The PDK used here is IHP SG13G2 with a modified .lib file: the timing, capacitance and power values were changed, while the .lef, .gds and wire RC files are unchanged. All results below are for the modified .lib, and differ from what the original PDK gives.

$ cat src/rtl/cpu_pkg.sv
// Shared constants and types for the CPU datapath write-side routing logic.
package cpu_pkg;

   localparam int WIDTH = 16;
   localparam int NDEST = 5;

   localparam logic [2:0] SEL_D0 = 3'd0;
   localparam logic [2:0] SEL_D1 = 3'd1;
   localparam logic [2:0] SEL_D2 = 3'd2;
   localparam logic [2:0] SEL_D3 = 3'd3;
   localparam logic [2:0] SEL_D4 = 3'd4;

   localparam logic [7:0] CNT_MAX = 8'd255;

   typedef enum logic {
      SLOT_EMPTY = 1'b0,
      SLOT_FULL  = 1'b1
   } slot_state_t;

endpackage

$ cat src/rtl/qeliza_demux.sv
// One single-entry holding slot with a valid/take handshake toward its consumer.
//
// state      | meaning
// SLOT_EMPTY | no word held, slot can be loaded
// SLOT_FULL  | word held and offered, waits for take (or take+refill)
module qeliza_demux
   import cpu_pkg::*;
#(
   parameter int W = WIDTH
) (
   input  logic         Clock,
   input  logic         Resetn,
   input  logic         load,
   input  logic         take,
   input  logic [W-1:0] data_in,
   output logic [W-1:0] data_out,
   output logic         valid
);

   slot_state_t state_q, state_d;
   logic [W-1:0] data_q;
   logic         take_ok;
   logic         load_ok;

   // A load into a held word is only legal when the consumer takes it in the same cycle.
   assign take_ok = take & (state_q == SLOT_FULL);
   assign load_ok = load & ((state_q == SLOT_EMPTY) | take_ok);

   always_comb begin
      state_d = state_q;
      unique case (state_q)
         SLOT_EMPTY: if (load_ok) state_d = SLOT_FULL;
         SLOT_FULL: begin
            if (load_ok)      state_d = SLOT_FULL;
            else if (take_ok) state_d = SLOT_EMPTY;
         end
         default: state_d = SLOT_EMPTY;
      endcase
   end

   always_ff @(posedge Clock) begin
      if (!Resetn) begin
         state_q <= SLOT_EMPTY;
         data_q  <= '0;
      end else begin
         state_q <= state_d;
         if (load_ok) data_q <= data_in;
      end
   end

   assign data_out = data_q;
   assign valid    = (state_q == SLOT_FULL);

endmodule

$ cat src/rtl/demux1ne5_reg.sv
// Registered 1-to-5 demultiplexer: routes a result word into one of five
// handshaked holding slots, with an invalid-select flag and a write counter.
module demux1ne5_reg
   import cpu_pkg::*;
#(
   parameter int WIDTH_P = WIDTH,
   parameter int NDEST_P = NDEST
) (
   input  logic               Clock,
   input  logic               Resetn,
   input  logic [WIDTH_P-1:0] Hyrja,
   input  logic [2:0]         S,
   input  logic               Shkruaj,
   output logic               Gati,
   input  logic [NDEST_P-1:0] Merr,
   output logic [WIDTH_P-1:0] Dalja0,
   output logic [WIDTH_P-1:0] Dalja1,
   output logic [WIDTH_P-1:0] Dalja2,
   output logic [WIDTH_P-1:0] Dalja3,
   output logic [WIDTH_P-1:0] Dalja4,
   output logic [NDEST_P-1:0] Valid,
   output logic               Gabim,
   output logic [7:0]         NrShkrimeve
);

   logic [NDEST_P-1:0] sel_oh;
   logic               acc;
   logic               bad_sel;
   logic               gabim_q;
   logic [7:0]         cnt_q;
   logic [WIDTH_P-1:0] dalja_arr [NDEST_P];

   always_comb begin
      sel_oh = '0;
      case (S)
         SEL_D0:  sel_oh[0] = 1'b1;
         SEL_D1:  sel_oh[1] = 1'b1;
         SEL_D2:  sel_oh[2] = 1'b1;
         SEL_D3:  sel_oh[3] = 1'b1;
         SEL_D4:  sel_oh[4] = 1'b1;
         default: sel_oh    = '0;
      endcase
   end

   // Out-of-range selects decode to all-zero, which forces Gati low.
   assign Gati    = |(sel_oh & (~Valid | Merr));
   assign acc     = Shkruaj & Gati;
   assign bad_sel = Shkruaj & ~(|sel_oh);

   for (genvar k = 0; k < NDEST_P; k++) begin : g_slot
      qeliza_demux #(.W(WIDTH_P)) u_slot (
         .Clock    (Clock),
         .Resetn   (Resetn),
         .load     (acc & sel_oh[k]),
         .take     (Merr[k]),
         .data_in  (Hyrja),
         .data_out (dalja_arr[k]),
         .valid    (Valid[k])
      );
   end

   always_ff @(posedge Clock) begin
      if (!Resetn) begin
         gabim_q <= 1'b0;
         cnt_q   <= '0;
      end else begin
         if (bad_sel) gabim_q <= 1'b1;
         if (acc && (cnt_q != CNT_MAX)) cnt_q <= cnt_q + 8'd1;
      end
   end

   assign Gabim       = gabim_q;
   assign NrShkrimeve = cnt_q;

   assign Dalja0 = dalja_arr[0];
   assign Dalja1 = dalja_arr[1];
   assign Dalja2 = dalja_arr[2];
   assign Dalja3 = dalja_arr[3];
   assign Dalja4 = dalja_arr[4];

endmodule

$ cat config.mk
export PLATFORM = ihp-sg13g2
export DESIGN_NAME = demux1ne5_reg
export DESIGN_NICKNAME = d
export VERILOG_FILES = /design/src/rtl/cpu_pkg.sv /design/src/rtl/qeliza_demux.sv /design/src/rtl/demux1ne5_reg.sv
export SDC_FILE = /design/constraint.sdc
export NUM_CORES = 1
export LEC_CHECK = 0
export BUFFER_PORTS_ARGS = -buffer_cell sg13g2_buf_2
export CORE_MARGIN = 22
export CORE_UTILIZATION = 52
export CTS_CLUSTER_DIAMETER = 60
export DETAILED_ROUTE_END_ITERATION = 8
export GPL_ROUTABILITY_DRIVEN = 0
export LIB_FILES = /design/modified/sg13g2_stdcell_typ_1p20V_25C.lib
export PLACE_DENSITY = 0.81
export SLEW_MARGIN = 10
export SYNTH_ARGS = -nofsm -noshare
export SYNTH_HDL_FRONTEND = slang
export SYNTH_SLANG_ARGS = --single-unit
$ cat constraint.sdc
create_clock -name Clock -period 1.59 [get_ports Clock]
set_input_delay 0.3975 -clock Clock [delete_from_list [all_inputs] [get_ports Clock]]
set_output_delay 0.3975 -clock Clock [all_outputs]
set_load 0.01 [all_outputs]
$ cat ihp-sg13g2_excerpts/config.mk
# Some lines of ihp-sg13g2/config.mk
# The design's config.mk overrides what is set with ?=.
export DONT_USE_CELLS += \
sg13g2_lgcp_1 \
sg13g2_sighold \
sg13g2_slgcp_1 \
sg13g2_dfrbp_2
export CORE_MARGIN ?= 17.5
export PLACE_DENSITY ?= 0.65
export MIN_ROUTING_LAYER    ?= Metal2
export MAX_ROUTING_LAYER    ?= Metal5
$ cat ihp-sg13g2_excerpts/tech.lef
# Some lines of ihp-sg13g2/lef/sg13g2_tech.lef
LAYER Metal1
  TYPE ROUTING ;
  DIRECTION HORIZONTAL ;
  PITCH 0.42 ;
  WIDTH 0.16 ;
END Metal1
LAYER Metal2
  TYPE ROUTING ;
  DIRECTION VERTICAL ;
  PITCH 0.48 ;
  WIDTH 0.20 ;
END Metal2
LAYER Metal3
  TYPE ROUTING ;
  DIRECTION HORIZONTAL ;
  PITCH 0.42 ;
  WIDTH 0.20 ;
END Metal3
LAYER Metal4
  TYPE ROUTING ;
  DIRECTION VERTICAL ;
  PITCH 0.48 ;
  WIDTH 0.20 ;
END Metal4
LAYER Metal5
  TYPE ROUTING ;
  DIRECTION HORIZONTAL ;
  PITCH 0.42 ;
  WIDTH 0.20 ;
END Metal5
# Some lines of ihp-sg13g2/lef/sg13g2_stdcell.lef
SITE CoreSite
  CLASS CORE ;
  SIZE 0.48 BY 3.78 ;
END CoreSite
$ cat ihp-sg13g2_excerpts/setRC.tcl
# Some lines of ihp-sg13g2/setRC.tcl
# Resistance in kohm and capacitance in pF, per um of wire. Final timing uses extracted values instead.
set_layer_rc -layer Metal2 -resistance 2.53519E-03 -capacitance 1.69121E-04
set_layer_rc -layer Metal3 -resistance 1.54329E-03 -capacitance 1.82832E-04
set_layer_rc -layer Metal4 -resistance 6.31424E-04 -capacitance 1.66454E-04
set_layer_rc -layer Metal5 -resistance 6.84051E-04 -capacitance 8.57431E-05
set_wire_rc -signal -resistance 2.07259E-03 -capacitance 1.73072E-04
set_wire_rc -clock -resistance 2.48603E-03 -capacitance 1.44812E-04
$ cat ihp-sg13g2_excerpts/modified/cells.lib
/* Modified .lib (not the original IHP SG13G2 values) */
/* An excerpt, not the whole library; the values are the modified ones that the flow read. It holds,
   for a selection of cell families, the type with the most instances after synthesis of the first
   run. It also covers part of the worst setup path after synthesis of the first run. Some of that
   path's arcs have their delay table, with only the index points near the path's slews and loads.
   The other tables are samples, cut to their first index points. Everything else is left out. */
/* /design/modified/sg13g2_stdcell_typ_1p20V_25C.lib (modified) */
library (sg13g2_stdcell_typ_1p20V_25C) {
  delay_model : table_lookup;
  capacitive_load_unit (1,pf);
  leakage_power_unit : "1pW";
  time_unit : "1ns";
  voltage_unit : "1V";
  nom_voltage : 1.2;
  power_lut_template (POWER_7x7ds1) {
    variable_1 : input_transition_time;
    variable_2 : total_output_net_capacitance;
  }
  lu_table_template (TIMING_DELAY_7x7ds1) {
    variable_1 : input_net_transition;
    variable_2 : total_output_net_capacitance;
  }
  power_lut_template (passive_POWER_7x1ds1) {
    variable_1 : input_transition_time;
  }
  cell (sg13g2_a21oi_1) {
    area : 9.072;
    cell_leakage_power : 81.2787;
    pin (Y) {
      direction : "output";
      function : "!((A1*A2)+B1)";
      timing () {
        related_pin : "A1";
        timing_sense : negative_unate;
        timing_type : combinational;
        cell_rise (TIMING_DELAY_7x7ds1) {
          index_1 ("0.0186, 0.0966");
          index_2 ("0.001, 0.0234");
          values ( \
            "0.0520703, 0.19836", \
            "0.0806391, 0.23439" \
          );
        }
      }
    }
    pin (A1) {
      direction : "input";
      capacitance : 0.00265225;
      rise_capacitance : 0.00262761;
      fall_capacitance : 0.00267689;
    }
    pin (A2) {
      direction : "input";
      capacitance : 0.00268355;
      rise_capacitance : 0.00272432;
      fall_capacitance : 0.00264278;
    }
    pin (B1) {
      direction : "input";
      capacitance : 0.0025329;
      rise_capacitance : 0.00259494;
      fall_capacitance : 0.00247086;
    }
  }
  cell (sg13g2_and2_1) {
    area : 9.072;
    cell_leakage_power : 83.9421;
    pin (X) {
      direction : "output";
      function : "(A*B)";
    }
    pin (A) {
      direction : "input";
      capacitance : 0.0020849;
      rise_capacitance : 0.00208638;
      fall_capacitance : 0.00208341;
    }
    pin (B) {
      direction : "input";
      capacitance : 0.00207962;
      rise_capacitance : 0.00212339;
      fall_capacitance : 0.00203585;
    }
  }
  cell (sg13g2_and2_2) {
    area : 10.8864;
    pin (X) {
      direction : "output";
      function : "(A*B)";
      timing () {
        related_pin : "B";
        timing_sense : positive_unate;
        timing_type : combinational;
        cell_rise (TIMING_DELAY_7x7ds1) {
          index_1 ("0.0186, 0.0966");
          index_2 ("0.001, 0.0468");
          values ( \
            "0.133892, 0.254538", \
            "0.185978, 0.307718" \
          );
        }
      }
    }
    pin (A) {
      direction : "input";
      capacitance : 0.00208168;
      rise_capacitance : 0.00208496;
      fall_capacitance : 0.0020784;
    }
    pin (B) {
      direction : "input";
      capacitance : 0.00209364;
      rise_capacitance : 0.00214136;
      fall_capacitance : 0.00204592;
    }
  }
  cell (sg13g2_and3_1) {
    area : 12.7008;
    pin (X) {
      direction : "output";
      function : "(A*B*C)";
      timing () {
        related_pin : "C";
        timing_sense : positive_unate;
        timing_type : combinational;
        cell_fall (TIMING_DELAY_7x7ds1) {
          index_1 ("0.0186, 0.0966");
          index_2 ("0.001, 0.0234, 0.039");
          values ( \
            "0.107143, 0.198102, 0.252909", \
            "0.166777, 0.25885, 0.313869" \
          );
        }
      }
    }
    pin (A) {
      direction : "input";
      capacitance : 0.00207929;
      rise_capacitance : 0.00207345;
      fall_capacitance : 0.00208512;
    }
    pin (B) {
      direction : "input";
      capacitance : 0.00206182;
      rise_capacitance : 0.00209635;
      fall_capacitance : 0.00202728;
    }
    pin (C) {
      direction : "input";
      capacitance : 0.00206843;
      rise_capacitance : 0.00211282;
      fall_capacitance : 0.00202405;
    }
  }
  cell (sg13g2_buf_1) {
    area : 7.2576;
    cell_leakage_power : 82.7377;
    pin (X) {
      direction : "output";
      function : "A";
      timing () {
        related_pin : "A";
        timing_sense : positive_unate;
        timing_type : combinational;
        cell_rise (TIMING_DELAY_7x7ds1) {
          index_1 ("0.0186, 0.0966, 0.174");
          index_2 ("0.001, 0.0234, 0.039");
          values ( \
            "0.0606351, 0.140684, 0.193847", \
            "0.101229, 0.182058, 0.235307", \
            "0.126621, 0.20835, 0.261498" \
          );
        }
      }
    }
    pin (A) {
      direction : "input";
      capacitance : 0.00192388;
      rise_capacitance : 0.00194882;
      fall_capacitance : 0.00189894;
    }
  }
  cell (sg13g2_dfrbpq_1) {
    area : 48.9888;
    cell_leakage_power : 321.625;
    pin (Q) {
      direction : "output";
      function : "IQ";
      timing () {
        related_pin : "CLK";
        timing_sense : non_unate;
        timing_type : rising_edge;
        cell_rise (TIMING_DELAY_7x7ds1) {
          index_1 ("0.0186, 0.0966");
          index_2 ("0.001, 0.0234, 0.039");
          values ( \
            "0.151623, 0.214909, 0.256926", \
            "0.188067, 0.251911, 0.29404" \
          );
        }
      }
    }
    pin (CLK) {
      direction : "input";
      capacitance : 0.00218805;
      rise_capacitance : 0.00234579;
      fall_capacitance : 0.00200402;
      internal_power () {
        rise_power (passive_POWER_7x1ds1) {
          index_1 ("0.0186, 0.0966, 0.174");
          values ( \
            "0.0111573, 0.0107671, 0.0107938" \
          );
        }
      }
    }
    pin (D) {
      direction : "input";
      capacitance : 0.0011215;
      rise_capacitance : 0.00111353;
      fall_capacitance : 0.00112948;
    }
    pin (RESET_B) {
      direction : "input";
      capacitance : 0.00401846;
      rise_capacitance : 0.00402631;
      fall_capacitance : 0.00401192;
    }
    ff (IQ,IQN) {
      clear : "RESET_B'";
      clocked_on : "CLK";
      next_state : "D";
    }
  }
  cell (sg13g2_inv_1) {
    area : 5.4432;
    cell_leakage_power : 30.2415;
    pin (Y) {
      direction : "output";
      function : "!(A)";
      timing () {
        related_pin : "A";
        timing_sense : negative_unate;
        timing_type : combinational;
        cell_rise (TIMING_DELAY_7x7ds1) {
          index_1 ("0.0186, 0.0966, 0.174");
          index_2 ("0.001, 0.0234, 0.039");
          values ( \
            "0.0187139, 0.0772562, 0.116605", \
            "0.0362484, 0.115915, 0.156831", \
            "0.045008, 0.146537, 0.192226" \
          );
        }
      }
    }
    pin (A) {
      direction : "input";
      capacitance : 0.00243733;
      rise_capacitance : 0.00248132;
      fall_capacitance : 0.00239335;
    }
  }
  cell (sg13g2_nand3_1) {
    area : 9.072;
    cell_leakage_power : 64.5168;
    pin (Y) {
      direction : "output";
      function : "!(A*B*C)";
      timing () {
        related_pin : "A";
        timing_sense : negative_unate;
        timing_type : combinational;
        cell_rise (TIMING_DELAY_7x7ds1) {
          index_1 ("0.0186, 0.0966, 0.174");
          index_2 ("0.001, 0.0234");
          values ( \
            "0.0297176, 0.103689", \
            "0.0571813, 0.153547", \
            "0.0708093, 0.193167" \
          );
        }
      }
      internal_power () {
        related_pin : "C";
        rise_power (POWER_7x7ds1) {
          index_1 ("0.0186, 0.0966, 0.174");
          index_2 ("0.001, 0.0234");
          values ( \
            "0.00398151, 0.00400169", \
            "0.00362209, 0.00382106", \
            "0.00372347, 0.00372558" \
          );
        }
      }
    }
    pin (A) {
      direction : "input";
      capacitance : 0.00276458;
      rise_capacitance : 0.00279911;
      fall_capacitance : 0.00273005;
    }
    pin (B) {
      direction : "input";
      capacitance : 0.00288911;
      rise_capacitance : 0.00299031;
      fall_capacitance : 0.00278791;
    }
    pin (C) {
      direction : "input";
      capacitance : 0.00286;
      rise_capacitance : 0.00297624;
      fall_capacitance : 0.00274377;
    }
  }
  cell (sg13g2_nor2_1) {
    area : 7.2576;
    cell_leakage_power : 59.7049;
    pin (Y) {
      direction : "output";
      function : "!(A+B)";
    }
    pin (A) {
      direction : "input";
      capacitance : 0.00255417;
      rise_capacitance : 0.00253023;
      fall_capacitance : 0.00257811;
    }
    pin (B) {
      direction : "input";
      capacitance : 0.00245201;
      rise_capacitance : 0.00251393;
      fall_capacitance : 0.00239009;
    }
  }
  cell (sg13g2_nor2b_2) {
    area : 12.7008;
    pin (Y) {
      direction : "output";
      function : "!(A+!B_N)";
      timing () {
        related_pin : "B_N";
        timing_sense : positive_unate;
        timing_type : combinational;
        cell_rise (TIMING_DELAY_7x7ds1) {
          index_1 ("0.0186, 0.0966, 0.174");
          index_2 ("0.001, 0.0468");
          values ( \
            "0.111551, 0.303854", \
            "0.165549, 0.35802", \
            "0.201399, 0.394996" \
          );
        }
      }
    }
    pin (A) {
      direction : "input";
      capacitance : 0.00476419;
      rise_capacitance : 0.0048955;
      fall_capacitance : 0.00463288;
    }
    pin (B_N) {
      direction : "input";
      capacitance : 0.00225159;
      rise_capacitance : 0.00228902;
      fall_capacitance : 0.00221417;
    }
  }
  cell (sg13g2_o21ai_1) {
    area : 9.072;
    cell_leakage_power : 100.046;
    pin (Y) {
      direction : "output";
      function : "!((A1+A2)*B1)";
      timing () {
        related_pin : "A2";
        timing_sense : negative_unate;
        timing_type : combinational;
        cell_fall (TIMING_DELAY_7x7ds1) {
          index_1 ("0.0186, 0.0966, 0.174");
          index_2 ("0.001, 0.0234, 0.039");
          values ( \
            "0.0475801, 0.161744, 0.239411", \
            "0.0757044, 0.204177, 0.282846", \
            "0.0910783, 0.239159, 0.321557" \
          );
        }
      }
      internal_power () {
        related_pin : "B1";
        rise_power (POWER_7x7ds1) {
          index_1 ("0.0186, 0.0966");
          index_2 ("0.001, 0.0234, 0.039");
          values ( \
            "0.00170888, 0.00222709, 0.0022194", \
            "0.00155412, 0.00198893, 0.00202825" \
          );
        }
      }
    }
    pin (A1) {
      direction : "input";
      capacitance : 0.00343898;
      rise_capacitance : 0.00353346;
      fall_capacitance : 0.0033445;
    }
    pin (A2) {
      direction : "input";
      capacitance : 0.00340741;
      rise_capacitance : 0.00359809;
      fall_capacitance : 0.00321673;
    }
    pin (B1) {
      direction : "input";
      capacitance : 0.00327382;
      rise_capacitance : 0.00336561;
      fall_capacitance : 0.00318203;
    }
  }
  cell (sg13g2_or3_1) {
    area : 12.7008;
    cell_leakage_power : 80.4692;
    pin (X) {
      direction : "output";
      function : "(A+B+C)";
    }
    pin (A) {
      direction : "input";
      capacitance : 0.00249046;
      rise_capacitance : 0.00250062;
      fall_capacitance : 0.00248031;
    }
    pin (B) {
      direction : "input";
      capacitance : 0.00242652;
      rise_capacitance : 0.0024618;
      fall_capacitance : 0.00239124;
    }
    pin (C) {
      direction : "input";
      capacitance : 0.00230696;
      rise_capacitance : 0.00239941;
      fall_capacitance : 0.00221451;
    }
  }
  cell (sg13g2_or4_1) {
    area : 14.5152;
    pin (X) {
      direction : "output";
      function : "(A+B+C+D)";
      timing () {
        related_pin : "C";
        timing_sense : positive_unate;
        timing_type : combinational;
        cell_fall (TIMING_DELAY_7x7ds1) {
          index_1 ("0.0186, 0.0966, 0.174");
          index_2 ("0.001, 0.0234, 0.039");
          values ( \
            "0.1679, 0.255406, 0.297619", \
            "0.193784, 0.281934, 0.323976", \
            "0.215363, 0.304377, 0.346469" \
          );
        }
      }
    }
    pin (A) {
      direction : "input";
      capacitance : 0.00248434;
      rise_capacitance : 0.00249698;
      fall_capacitance : 0.00247169;
    }
    pin (B) {
      direction : "input";
      capacitance : 0.00239726;
      rise_capacitance : 0.00243096;
      fall_capacitance : 0.00236358;
    }
    pin (C) {
      direction : "input";
      capacitance : 0.00236581;
      rise_capacitance : 0.00241476;
      fall_capacitance : 0.00231688;
    }
    pin (D) {
      direction : "input";
      capacitance : 0.002287;
      rise_capacitance : 0.00238711;
      fall_capacitance : 0.00218689;
    }
  }
  cell (sg13g2_tiehi) {
    area : 7.2576;
    cell_leakage_power : 24.3878;
    pin (L_HI) {
      direction : "output";
      function : "1";
    }
  }
  cell (sg13g2_xnor2_1) {
    area : 14.5152;
    cell_leakage_power : 155.814;
    pin (Y) {
      direction : "output";
      function : "!(A^B)";
      timing () {
        related_pin : "A";
        timing_sense : non_unate;
        timing_type : combinational;
        cell_rise (TIMING_DELAY_7x7ds1) {
          index_1 ("0.0186, 0.0966");
          index_2 ("0.001, 0.0234");
          values ( \
            "0.0478686, 0.164045", \
            "0.0721053, 0.192353" \
          );
        }
      }
    }
    pin (A) {
      direction : "input";
      capacitance : 0.00416012;
      rise_capacitance : 0.00418469;
      fall_capacitance : 0.00413556;
    }
    pin (B) {
      direction : "input";
      capacitance : 0.00376535;
      rise_capacitance : 0.00378111;
      fall_capacitance : 0.00374959;
    }
  }
}
(results with the modified .lib)
# Cells and area after synthesis of the first run, for the excerpt's cell types

Instances and area:

| cell                          | count | area (um2) |
|---|---|---|
| dfrbpq_1                      | 94    | 4604.9 |
| o21ai_1                       | 91    | 825.6 |
| nand3_1                       | 88    | 798.3 |
| buf_1                         | 16    | 116.1 |
| a21oi_1                       | 10    | 90.7 |
| inv_1                         | 10    | 54.4 |
| nor2_1                        | 4     | 29.0 |
| or3_1                         | 3     | 38.1 |
| nor2b_2                       | 2     | 25.4 |
| and2_1                        | 2     | 18.1 |
| or4_1                         | 1     | 14.5 |
| xnor2_1                       | 1     | 14.5 |
| and3_1                        | 1     | 12.7 |
| and2_2                        | 1     | 10.9 |
| tiehi                         | 1     | 7.3 |
| types not in the excerpt (11) | 61    | 676.8 |
| total                         | 386   | 7337.4 |

# Worst setup path after synthesis of the first run, arc by arc

No wires, ideal clock.

Kind: input -> register
Input arrival: 0.3975 ns

Arc by arc:

| cell    | arc    | transitions | input slew (ns) | output load (pF) | cell delay (ns) | arrival at the output (ns) |
|---|---|---|---|---|---|---|
| nor2b_2 | B_N->Y | rise->rise  | 0.0000          | 0.0083           | 0.1293          | 0.5268 |
| nor2b_2 | B_N->Y | rise->rise  | 0.0748          | 0.0072           | 0.1767          | 0.7035 |
| and2_2  | B->X   | rise->rise  | 0.0702          | 0.0130           | 0.2003          | 0.9037 |
| o21ai_1 | A2->Y  | rise->fall  | 0.0708          | 0.0145           | 0.1408          | 1.0446 |
| or4_1   | C->X   | fall->fall  | 0.1261          | 0.0020           | 0.2061          | 1.2507 |
| and3_1  | C->X   | fall->fall  | 0.0401          | 0.0011           | 0.1241          | 1.3748 |

Arrival: 1.3748 ns
Required time: 1.4725 ns
Slack: 0.0978 ns

(results with the modified .lib)
==> results of run 1 <==
-- worst max path at each step --
stage / start / end / slack, ps / cells past startpoint
5_1_grt: g_slot[2].u_slot.valid / g_slot[1].u_slot.data_out[9] / -390 / 12
6_report: g_slot[2].u_slot.valid / g_slot[1].u_slot.data_out[9] / -290 / 12
4_1_cts: g_slot[3].u_slot.valid / Gati / -90 / 6
2_1_floorplan: S[0] / NrShkrimeve[6] / 100 / 6
3_5_place_dp: S[2] / g_slot[2].u_slot.data_out[5] / -350 / 9
3_3_place_gp: S[2] / g_slot[2].u_slot.data_out[5] / -220 / 9
-- cell type report --
cell class	count	area share (%)
Tie cell	94	6.252
Timing Repair Buffer	258	26.87
Clock buffer	19	3.758
Sequential cell	94	42.25
Inverter	10	0.4988
Multi-Input combinational cell	242	20.37
-- per-layer routing --
layer   vias up  part of all wire (%)  track usage [%]
Metal5        -                  0.24                0
Metal1     2000                     -                -
Metal3      162                    39            14.04
Metal2     1911                    56            26.05
Metal4        3                   4.4          0.05216
-- stage by stage --
| stage | area [sq um] | util, % | cells | setup TNS (ps) |
|---|---|---|---|---|
| 2_1_floorplan | 8012 | - | 479 | 0 |
| 3_3_place_gp | 9312 | 67.02 | 644 | -11590 |
| 3_5_place_dp | 9312 | 67.02 | 644 | -17960 |
| 4_1_cts | 10060 | 72.39 | 704 | -225.6 |
| 5_1_grt | 10910 | 78.54 | 717 | -16750 |
| 6_report | 10910 | 78.54 | 717 | -6988 |
-- cell usage in the layout, fill, tap and decap left out, types with 2 or more instances in the layout --
cell and instances:
nand3_1 88, buf_4 2, buf_16 7, nand2b_1 6, tiehi 94, buf_8 49, nor2b_2 2, dfrbpq_2 3
or3_1 3, buf_2 138, dfrbpq_1 91, nor2_1 3, and2_1 2, nand4_1 7, a21oi_2 2, inv_1 10
nand2_1 20, o21ai_1 91, buf_1 81, nor2_2 2, a21oi_1 8
-- power by group --
| group | internal, uW | switching (uW) |
|---|---|---|
| combinational | 206 | 171 |
| clock | 1230 | 521 |
| sequential | 3260 | 13.9 |
-- flip-flops by register name (all words and copies together) (netlist names) --
signal,flops
g_slot.u_slot.data_out,80
NrShkrimeve,8
g_slot.u_slot.valid,5
Gabim,1
-- worst min-delay path, stage by stage --
cell,delay [ps]
buf_2,70
nand2_1,80
o21ai_1,90
-- timing repair --
item,CTS,global route
setup buffers,41,25
pin swaps,6,47
hold buffers,0,0
gates resized for setup,7,81
setup endpoints to repair,1,86
endpoints found under the hold margin,0,0
-- cells by family after synthesis --
family / after synthesis / synth area share, %
and+or+nand+nor: 140 / 17.41
AOI/OAI and AO/OA: 101 / 12.49
DFF: 94 / 62.76
buffers and inverters: 49 / 7.047
xor gates and xnor gates: 1 / 0.1978
other: 1 / 0.09891
==> impl_metrics.csv, run 1 <==
group,metric,value,unit
global_routing,grt_max_degree,17,
critical_path,rrSetupSlack,-290,ps
detailed_routing,dr_wl_metal4,900,um
timing,min_period_over_period,118.1,%
critical_path,worstPathRequired,1840,ps
timing,max-slew-margin-rel,84.09,%
critical_path,cpPeakStageDelay,190,ps
detailed_routing,num_vias,4076,
clocking,clock-sinks,94,
timing,max_freq,532.4,MHz
placed_design,post-place-ws,-347.3,ps
timing,rsz0062_at_grt,"yes",
critical_path,r2r-end,"g_slot[1].u_slot.data_out[9]",
timing,final_max_slew_viol_count,0,
critical_path,r2r-start,"g_slot[2].u_slot.valid",
critical_path,start_kind,"flip-flop",
timing,drv_fanout,1,
hold_path,hp-start,"Hyrja[3]",
detailed_routing,drc,0,
critical_path,crit_type,"flip-flop to flip-flop",
synthesis,synth.yosys.warnings,1,
timing,fin_skew,6.118,ps
pwr,p_per_area,495.5,mW/mm^2
detailed_routing,vias_per_cell,5.685,
critical_path,cp-end-kind,"flip-flop",
die,io_pins,122,
detailed_routing,ant_nets,0,
clocking,clock_latency,400,ps
critical_path,path_buf_inv,6,
pwr,leakagePower,0.1597,uW
final_layout,area_delta_synth_final,48.71,%
clocking,cts.path.max_buffers,2,
critical_path,worstPathCellList,"nand2b_1 -> buf_1 -> nand3_1 -> nand4_1 -> buf_2 -> buf_1 -> buf_8 -> o21ai_1 -> buf_2 -> buf_1 -> nand3_1 -> o21ai_1",
synthesis,synthMostInstantiatedCell,"dfrbpq_1",
die,dieArea,0.02650,sq mm
pwr,peakVddDrop,6449,uV
placed_design,io_buffer_count,121,
critical_path,r2r_cells,12,
clocking,numCtsBuffers,17,
detailed_routing,drt_pre_antenna_iters,4,
detailed_routing,dr_wl_metal3,8139,um
job,maxCapViolCount,0,
hold_path,hold_depth,3,
synthesis,yosys-top-cells-count,"94 x dfrbpq_1, 91 x o21ai_1, 88 x nand3_1",
detailed_routing,wl,20670,um
pwr,total_power,5407,uW
clocking,htreeDepth,4,
timing,fin_crit,1878,ps
timing,fin_hold_ws,270.7,ps
global_routing,antenna_found_initial,0,
die,n_tap_cell,0,
synthesis,syn_inst,386,
die,die_h,162.8,um
critical_path,worst_path_max_delay_cell,"dfrbpq_2",
synthesis,synth-main-ff-cell,"dfrbpq_1",
final_layout,multi_input_area,0.002223,sq mm
clocking,cts.clk_slew.worst_paths,40,ps
synthesis,synth_area,0.007337,sq mm
critical_path,arrival,2130,ps
outcome,violations,"max-fanout violations, negative setup slack",
final_layout,nets,744,
global_routing,grt_pass1_wl,27810,um
synthesis,yosys.cell_types.count,26,
timing,finalSetupViolCount,74,
final_layout,fillerInstances,548,
timing,fin_ws,-288.3,ps
final_layout,final-seq-area,0.004610,sq mm
hold_path,worstHoldPathType,"input pin to flip-flop",
die,coreArea,0.01389,sq mm
global_routing,grt.overflow.total,0,
clocking,cts_root_buffer,"buf_4",
detailed_routing,metal2Wirelength,11580,um
detailed_routing,wire_per_inst,28.82,um
synthesis,synth_top_area_cell,"dfrbpq_1",
critical_path,cp_max_fo,4,
timing,tightest_slew,398.9,ps
synthesis,synth_area_leaders,"dfrbpq_1 63%, o21ai_1 11%, nand3_1 11%",
synthesis,syn_area_per_cell,19.01,sq um
final_layout,diodes,0,
detailed_routing,dr.first_iter.drc_count,271,
outcome,run_status,"finished with violations",
die,initial_core_util,52.81,%
global_routing,grt_pass1_vias,3850,
clocking,cts_tree,"built",
synthesis,synthDominantCellAreaShare,62.76,%
timing,finalHoldViolCount,0,
synthesis,seq_area_frac_synth,62.76,%
critical_path,path_delay_family,"buffers and inverters",
critical_path,critical_path.most_common_cell,"buf_1",
hold_path,worstHoldEndpoint,"g_slot[2].u_slot.data_out[3]",
die,row_count,31,
global_routing,grt_use_total,9.664,%
placed_design,hpwl,13940,um
die,die_w,162.8,um
synthesis,ys_ff_latch,94,
final_layout,drive_gt1_share,28.87,%
(Power assumes the default switching activity.)
==> run 2, diff against run 1 <==
BUFFER_PORTS_ARGS = -buffer_cell sg13g2_buf_1   (was -buffer_cell sg13g2_buf_2)
(results with the modified .lib)
==> impl_metrics.csv, run 2 (synthesis gave the netlist of run 1 again) <==
group,metric,value,unit
detailed_routing,num_vias,3706,
global_routing,grt.overflow.total,0,
detailed_routing,wl,17820,um
critical_path,cp_max_fo,2,
critical_path,worstPathCellList,"nand2b_1 -> nand3_1 -> nand4_1 -> buf_2 -> buf_2 -> or2_2 -> buf_8",
timing,min_period_over_period,111.1,%
critical_path,crit_type,"flip-flop to output port",
die,coreArea,0.01389,sq mm
final_layout,stdcell_count,690,
global_routing,metal3_usage,14.03,%
die,n_tap_cell,0,
pwr,combPwrFrac,5.3,%
placed_design,io_buffer_count,121,
final_layout,diodes,0,
final_layout,nets,717,
pwr,p_switching,669.2,uW
global_routing,grt_pass1_vias,3730,
detailed_routing,wire_per_inst,25.82,um
clocking,cts_root_buffer,"buf_4",
final_layout,final_cell_mix,"187 x buf_1, 94 x tiehi, 92 x dfrbpq_1",
timing,fin_ws,-177.0,ps
final_layout,fillerInstances,616,
timing,fin_skew,3.127,ps
pwr,peakVddDrop,11950,uV
critical_path,start_kind,"flip-flop",
detailed_routing,drt_pre_antenna_iters,4,
critical_path,worstPathRequired,1190,ps
timing,fin_crit,1767,ps
timing,tightest_slew,329.1,ps
detailed_routing,dr_wl_metal3,7713,um
clocking,clock_latency,390,ps
global_routing,grt_pass1_wl,26420,um
die,die_w,162.8,um
job,maxCapViolCount,0,
global_routing,globalRoutemetal2Util,23.56,%
timing,max-slew-margin-rel,86.88,%
die,initial_core_util,52.81,%
final_layout,mostFrequentLayoutCell,"buf_1",
global_routing,grt_max_degree,17,
detailed_routing,vias_per_cell,5.371,
clocking,cts_tree,"built",
critical_path,cpPeakStageDelay,190,ps
global_routing,grt_use_total,9.109,%
critical_path,arrival,1370,ps
placed_design,hpwl,13780,um
die,die_h,162.8,um
final_layout,largest_reg_flops,80,
clocking,clock-sinks,94,
global_routing,gr-max-usage-layer,"Metal2",
timing,rsz0062_at_grt,"yes",
critical_path,cp-end-kind,"output port",
die,row_count,31,
timing,finalSetupViolCount,2,
timing,max_freq,565.9,MHz
pwr,intPower,4621,uW
timing,finalHoldViolCount,0,
timing,final_max_slew_viol_count,0,
critical_path,worst-path-stages,7,
clocking,cts.clk_slew.worst_paths,40,ps
detailed_routing,dr_wl_metal4,558,um
pwr,leakagePower,0.1651,uW
detailed_routing,dr.first_iter.drc_count,240,
hold_path,worstHoldPathType,"input pin to flip-flop",
pwr,pwr-share-seq,61.9,%
clocking,numCtsBuffers,17,
critical_path,path_delay_family,"simple AND/OR/NAND/NOR gates",
clocking,htreeDepth,4,
pwr,p_per_area,535.5,mW/mm^2
critical_path,worst_path_max_delay_cell,"dfrbpq_2",
detailed_routing,ant_nets,0,
clocking,cts.path.max_buffers,2,
final_layout,area_delta_synth_final,34.64,%
pwr,swShare,12.65,%
hold_path,hold_depth,3,
final_layout,drive_gt1_share,10.58,%
placed_design,post-place-ws,-333.1,ps
detailed_routing,drc,0,
detailed_routing,metal2Wirelength,9496,um
critical_path,critical_path.most_common_cell,"buf_2",
global_routing,grt.metal4_usage,0,%
timing,setup_tns,-203.3,ps
global_routing,antenna_found_initial,0,
pwr,clock_power_share,32.8,%
outcome,violations,"max-fanout violations, negative setup slack",
timing,drv_fanout,1,
die,dieArea,0.02650,sq mm
outcome,run_status,"finished with violations",
critical_path,path_buf_inv,3,
critical_path,r2r_cells,16,
placed_design,dp.cells,642,
die,io_pins,122,
clocking,postCtsHoldBufs,0,
==> run 2: cell count changes in the layout (fill, tap and decap cells not counted) <==
cell	change
dfrbpq_1	+1
nor4_1	-1
buf_2	-106
dfrbpq_2	-1
buf_16	-7
a21oi_2	-1
buf_4	+6
buf_1	+106
buf_8	-26
a21oi_1	+1
nor4_2	+1
==> run 2: path summary, 6_finish.rpt <==
path,start,slack (ps),end
setup / recovery,g_slot[3].u_slot.valid,-180,Gati
hold / removal,Merr[1],270,g_slot[1].u_slot.valid
setup reg to reg,g_slot[3].u_slot.valid,-30,g_slot[3].u_slot.valid
hold reg to reg,g_slot[3].u_slot.data_out[1],300,g_slot[3].u_slot.data_out[1]
==> run 2: per-layer routing <==
layer	vias up	share of wire, %
Metal1	1942	-
Metal2	1671	53
Metal5	-	0.27
Metal4	4	3.1
Metal3	89	43
==> run 2: layout make-up <==
class | count | area (sq um) | share of cell area, %
tie | 94 | 682.2 | 6.905
inverter | 10 | 54.43 | 0.5510
sequential | 94 | 4609 | 46.65
multi-input combinational | 242 | 2228 | 22.55
timing repair buffer | 231 | 1896 | 19.19
clock buffer | 19 | 410.1 | 4.151
==> run 2: power groups by stage <==
stage | combinational (uW) | sequential, uW | clock, uW
detailed placement | 242 | 3320 | 0
global route | 308 | 3280 | 1840
floorplan | 131 | 3320 | 0
global placement | 237 | 3320 | 0
CTS | 259 | 3280 | 1750
finish | 280 | 3280 | 1730
==> run 2: timing repair <==
action                     in CTS  in global routing
pin swaps                       5                 12
setup buffers                  21                 12
setup endpoints to repair       1                 84
resized for setup               5                 27
==> run 2: worst min-delay path: stages <==
cell      delay [ps]
buf_1             60
nand2b_1         100
a21oi_1           70
==> run 2: through the flow <==
stage	power (uW)	instance area, sq um	util (%)	hold WS (ps)
global placement	3555	9074	65.31	281.8
detailed placement	3561	9074	65.31	288.0
global route	5421	9879	71.11	234.8
CTS	5286	9663	69.56	246.3
finish	5290	9879	71.11	265.0
floorplan	3454	8012	-	287.8
==> run 3, diff against run 2 <==
CELL_PAD_IN_SITES_DETAIL_PLACEMENT = 0   (was unset)
CELL_PAD_IN_SITES_GLOBAL_PLACEMENT = 1   (was unset)
CORE_UTILIZATION = 42   (was 52)
MAX_ROUTING_LAYER = Metal4   (was unset)
PLACE_DENSITY = unset   (was 0.81)
PLACE_DENSITY_LB_ADDON = 0.1   (was unset)
(results with the modified .lib)
==> impl_metrics.csv, run 3 (synthesis gave the netlist of run 1 again) <==
group,metric,value,unit
detailed_routing,ant_nets,0,
die,dieArea,0.03104,sq mm
placed_design,hpwl,13950,um
final_layout,mostFrequentLayoutCell,"buf_1",
timing,finalSetupViolCount,6,
pwr,total_power,5325,uW
pwr,peakVddDrop,13390,uV
final_layout,diodes,0,
clocking,numCtsBuffers,17,
global_routing,globalRoutemetal2Util,19.10,%
critical_path,cp_max_fo,2,
final_layout,final_cell_mix,"172 x buf_1, 94 x tiehi, 93 x dfrbpq_1",
timing,setup_tns,-217.7,ps
pwr,intPower,4664,uW
timing,fin_ws,-123.7,ps
global_routing,grt.overflow.total,0,
die,n_tap_cell,0,
die,die_h,176.2,um
timing,max_freq,583.5,MHz
global_routing,gr-max-usage-layer,"Metal2",
pwr,p_switching,660.8,uW
final_layout,final_area,0.01047,sq mm
global_routing,grt_pass1_vias,3694,
pwr,swShare,12.41,%
clocking,htreeDepth,4,
clocking,cts.path.max_buffers,2,
global_routing,grt_pass1_wl,25950,um
die,io_pins,122,
placed_design,dp.cells,647,
die,die_w,176.2,um
timing,fin_skew,4.379,ps
timing,fin_crit,1714,ps
clocking,clock-sinks,94,
timing,tightest_slew,318.9,ps
job,maxCapViolCount,0,
critical_path,crit_type,"flip-flop to output port",
final_layout,stdcell_count,683,
global_routing,antenna_found_initial,0,
die,initial_core_util,43.25,%
detailed_routing,num_vias,3589,
hold_path,worstHoldPathType,"input pin to flip-flop",
critical_path,crit_path_start,"g_slot[4].u_slot.valid",
clocking,cts.clk_slew.worst_paths,40,ps
critical_path,worstPathRequired,1190,ps
critical_path,worst_path_max_delay_cell,"nand4_1",
outcome,violations,"max-fanout violations, negative setup slack",
timing,finalHoldViolCount,0,
outcome,run_status,"finished with violations",
hold_path,hp-start,"Merr[1]",
critical_path,r2r-start,"g_slot[4].u_slot.valid",
detailed_routing,drt_pre_antenna_iters,5,
final_layout,drive_gt1_share,11.57,%
global_routing,grt_use_total,10.61,%
die,coreArea,0.01696,sq mm
timing,final_max_slew_viol_count,0,
clocking,postCtsHoldBufs,0,
final_layout,area_delta_synth_final,42.63,%
final_layout,nets,710,
clocking,clock_latency,380,ps
placed_design,io_buffer_count,121,
detailed_routing,vias_per_cell,5.255,
die,row_count,34,
clocking,cts_root_buffer,"buf_4",
timing,rsz0062_at_grt,"yes",
final_layout,largest_reg_flops,80,
global_routing,metal3_usage,12.17,%
pwr,pwr-share-seq,61.5,%
critical_path,start_kind,"flip-flop",
pwr,combPwrFrac,6.1,%
global_routing,grt.metal4_usage,0.07324,%
pwr,leakagePower,0.2349,uW
detailed_routing,drc,0,
detailed_routing,wl,18000,um
clocking,cts_tree,"built",
timing,max-slew-margin-rel,87.28,%
detailed_routing,wire_per_inst,26.36,um
critical_path,cpPeakStageDelay,200,ps
timing,drv_fanout,1,
critical_path,cp-end-kind,"output port",
final_layout,utilization,61.69,%
critical_path,arrival,1320,ps
global_routing,grt_max_degree,17,
pwr,p_per_area,508.8,mW/mm^2
pwr,clock_power_share,32.3,%
timing,min_period_over_period,107.8,%
placed_design,placed_area,0.009092,sq mm
critical_path,worstPathCellList,"nand2b_1 -> nand3_1 -> nand4_1 -> buf_2 -> or2_2 -> buf_8",
detailed_routing,dr.first_iter.drc_count,151,
run 3: cell types whose count changed in the layout (fill, tap and decap cells not counted), moves of 7 or more:
cell    before  now
buf_16       0   10
buf_2       32   16
buf_4        8    1
buf_8       23   44
buf_1      187  172
run 3: final cells by class:
| class | count | area, sq um |
|---|---|---|
| multi-input cells | 242 | 2223 |
| tie cells | 94 | 682.2 |
| fillers | 899 | 6499 |
| inverters | 10 | 54.43 |
| clock buffers | 19 | 410.1 |
| repair buffers | 224 | 2489 |
| flip-flops and latches | 94 | 4607 |
run 3: final timing paths:
kind                                                      to  cells past startpoint  slack [ps]
worst max register to register  g_slot[4].u_slot.data_out[9]                     12         -10
worst max-delay path                                    Gati                      6        -120
worst min register to register  g_slot[3].u_slot.data_out[0]                      2         300
worst min-delay path                  g_slot[1].u_slot.valid                      3         270
run 3: power groups by stage:
| stage | Combinational (uW) | Clock, uW | Sequential [uW] |
|---|---|---|---|
| 6_report | 327 | 1720 | 3280 |
| 2_1_floorplan | 131 | 0 | 3320 |
| 3_5_place_dp | 247 | 0 | 3320 |
| 3_3_place_gp | 246 | 0 | 3320 |
| 5_1_grt | 359 | 1850 | 3280 |
| 4_1_cts | 260 | 1760 | 3280 |
run 3: timing repair:
action | 4_1_cts | 5_1_grt
setup buffers | 5 | 14
gates resized for setup | 3 | 90
endpoints found under the setup margin | 9 | 90
pin swaps | 5 | 55
run 3: metrics by stage:
| stage | setup WS (ps) | hold WS (ps) |
|---|---|---|
| after global placement | -303.1 | 283.2 |
| after global routing | -262.8 | 239.7 |
| after CTS | -143.2 | 244.0 |
| after floorplan | 97.75 | 287.8 |
| final | -123.7 | 265.3 |
| after detailed placement | -390.1 | 286.9 |
run 3: worst max-delay path, delay by kind of cell, from the launching register on:
kind / cells / cell delay, ps
buf+inv: 2 / 260
simple gates: 4 / 490
flops: 1 / 190
run 3: routing by layer:
layer   up-vias  routed length (um)
Metal5        -                   0
Metal4        0                 294
Metal3       58                7956
Metal2     1597                9753
Metal1     1934                   -
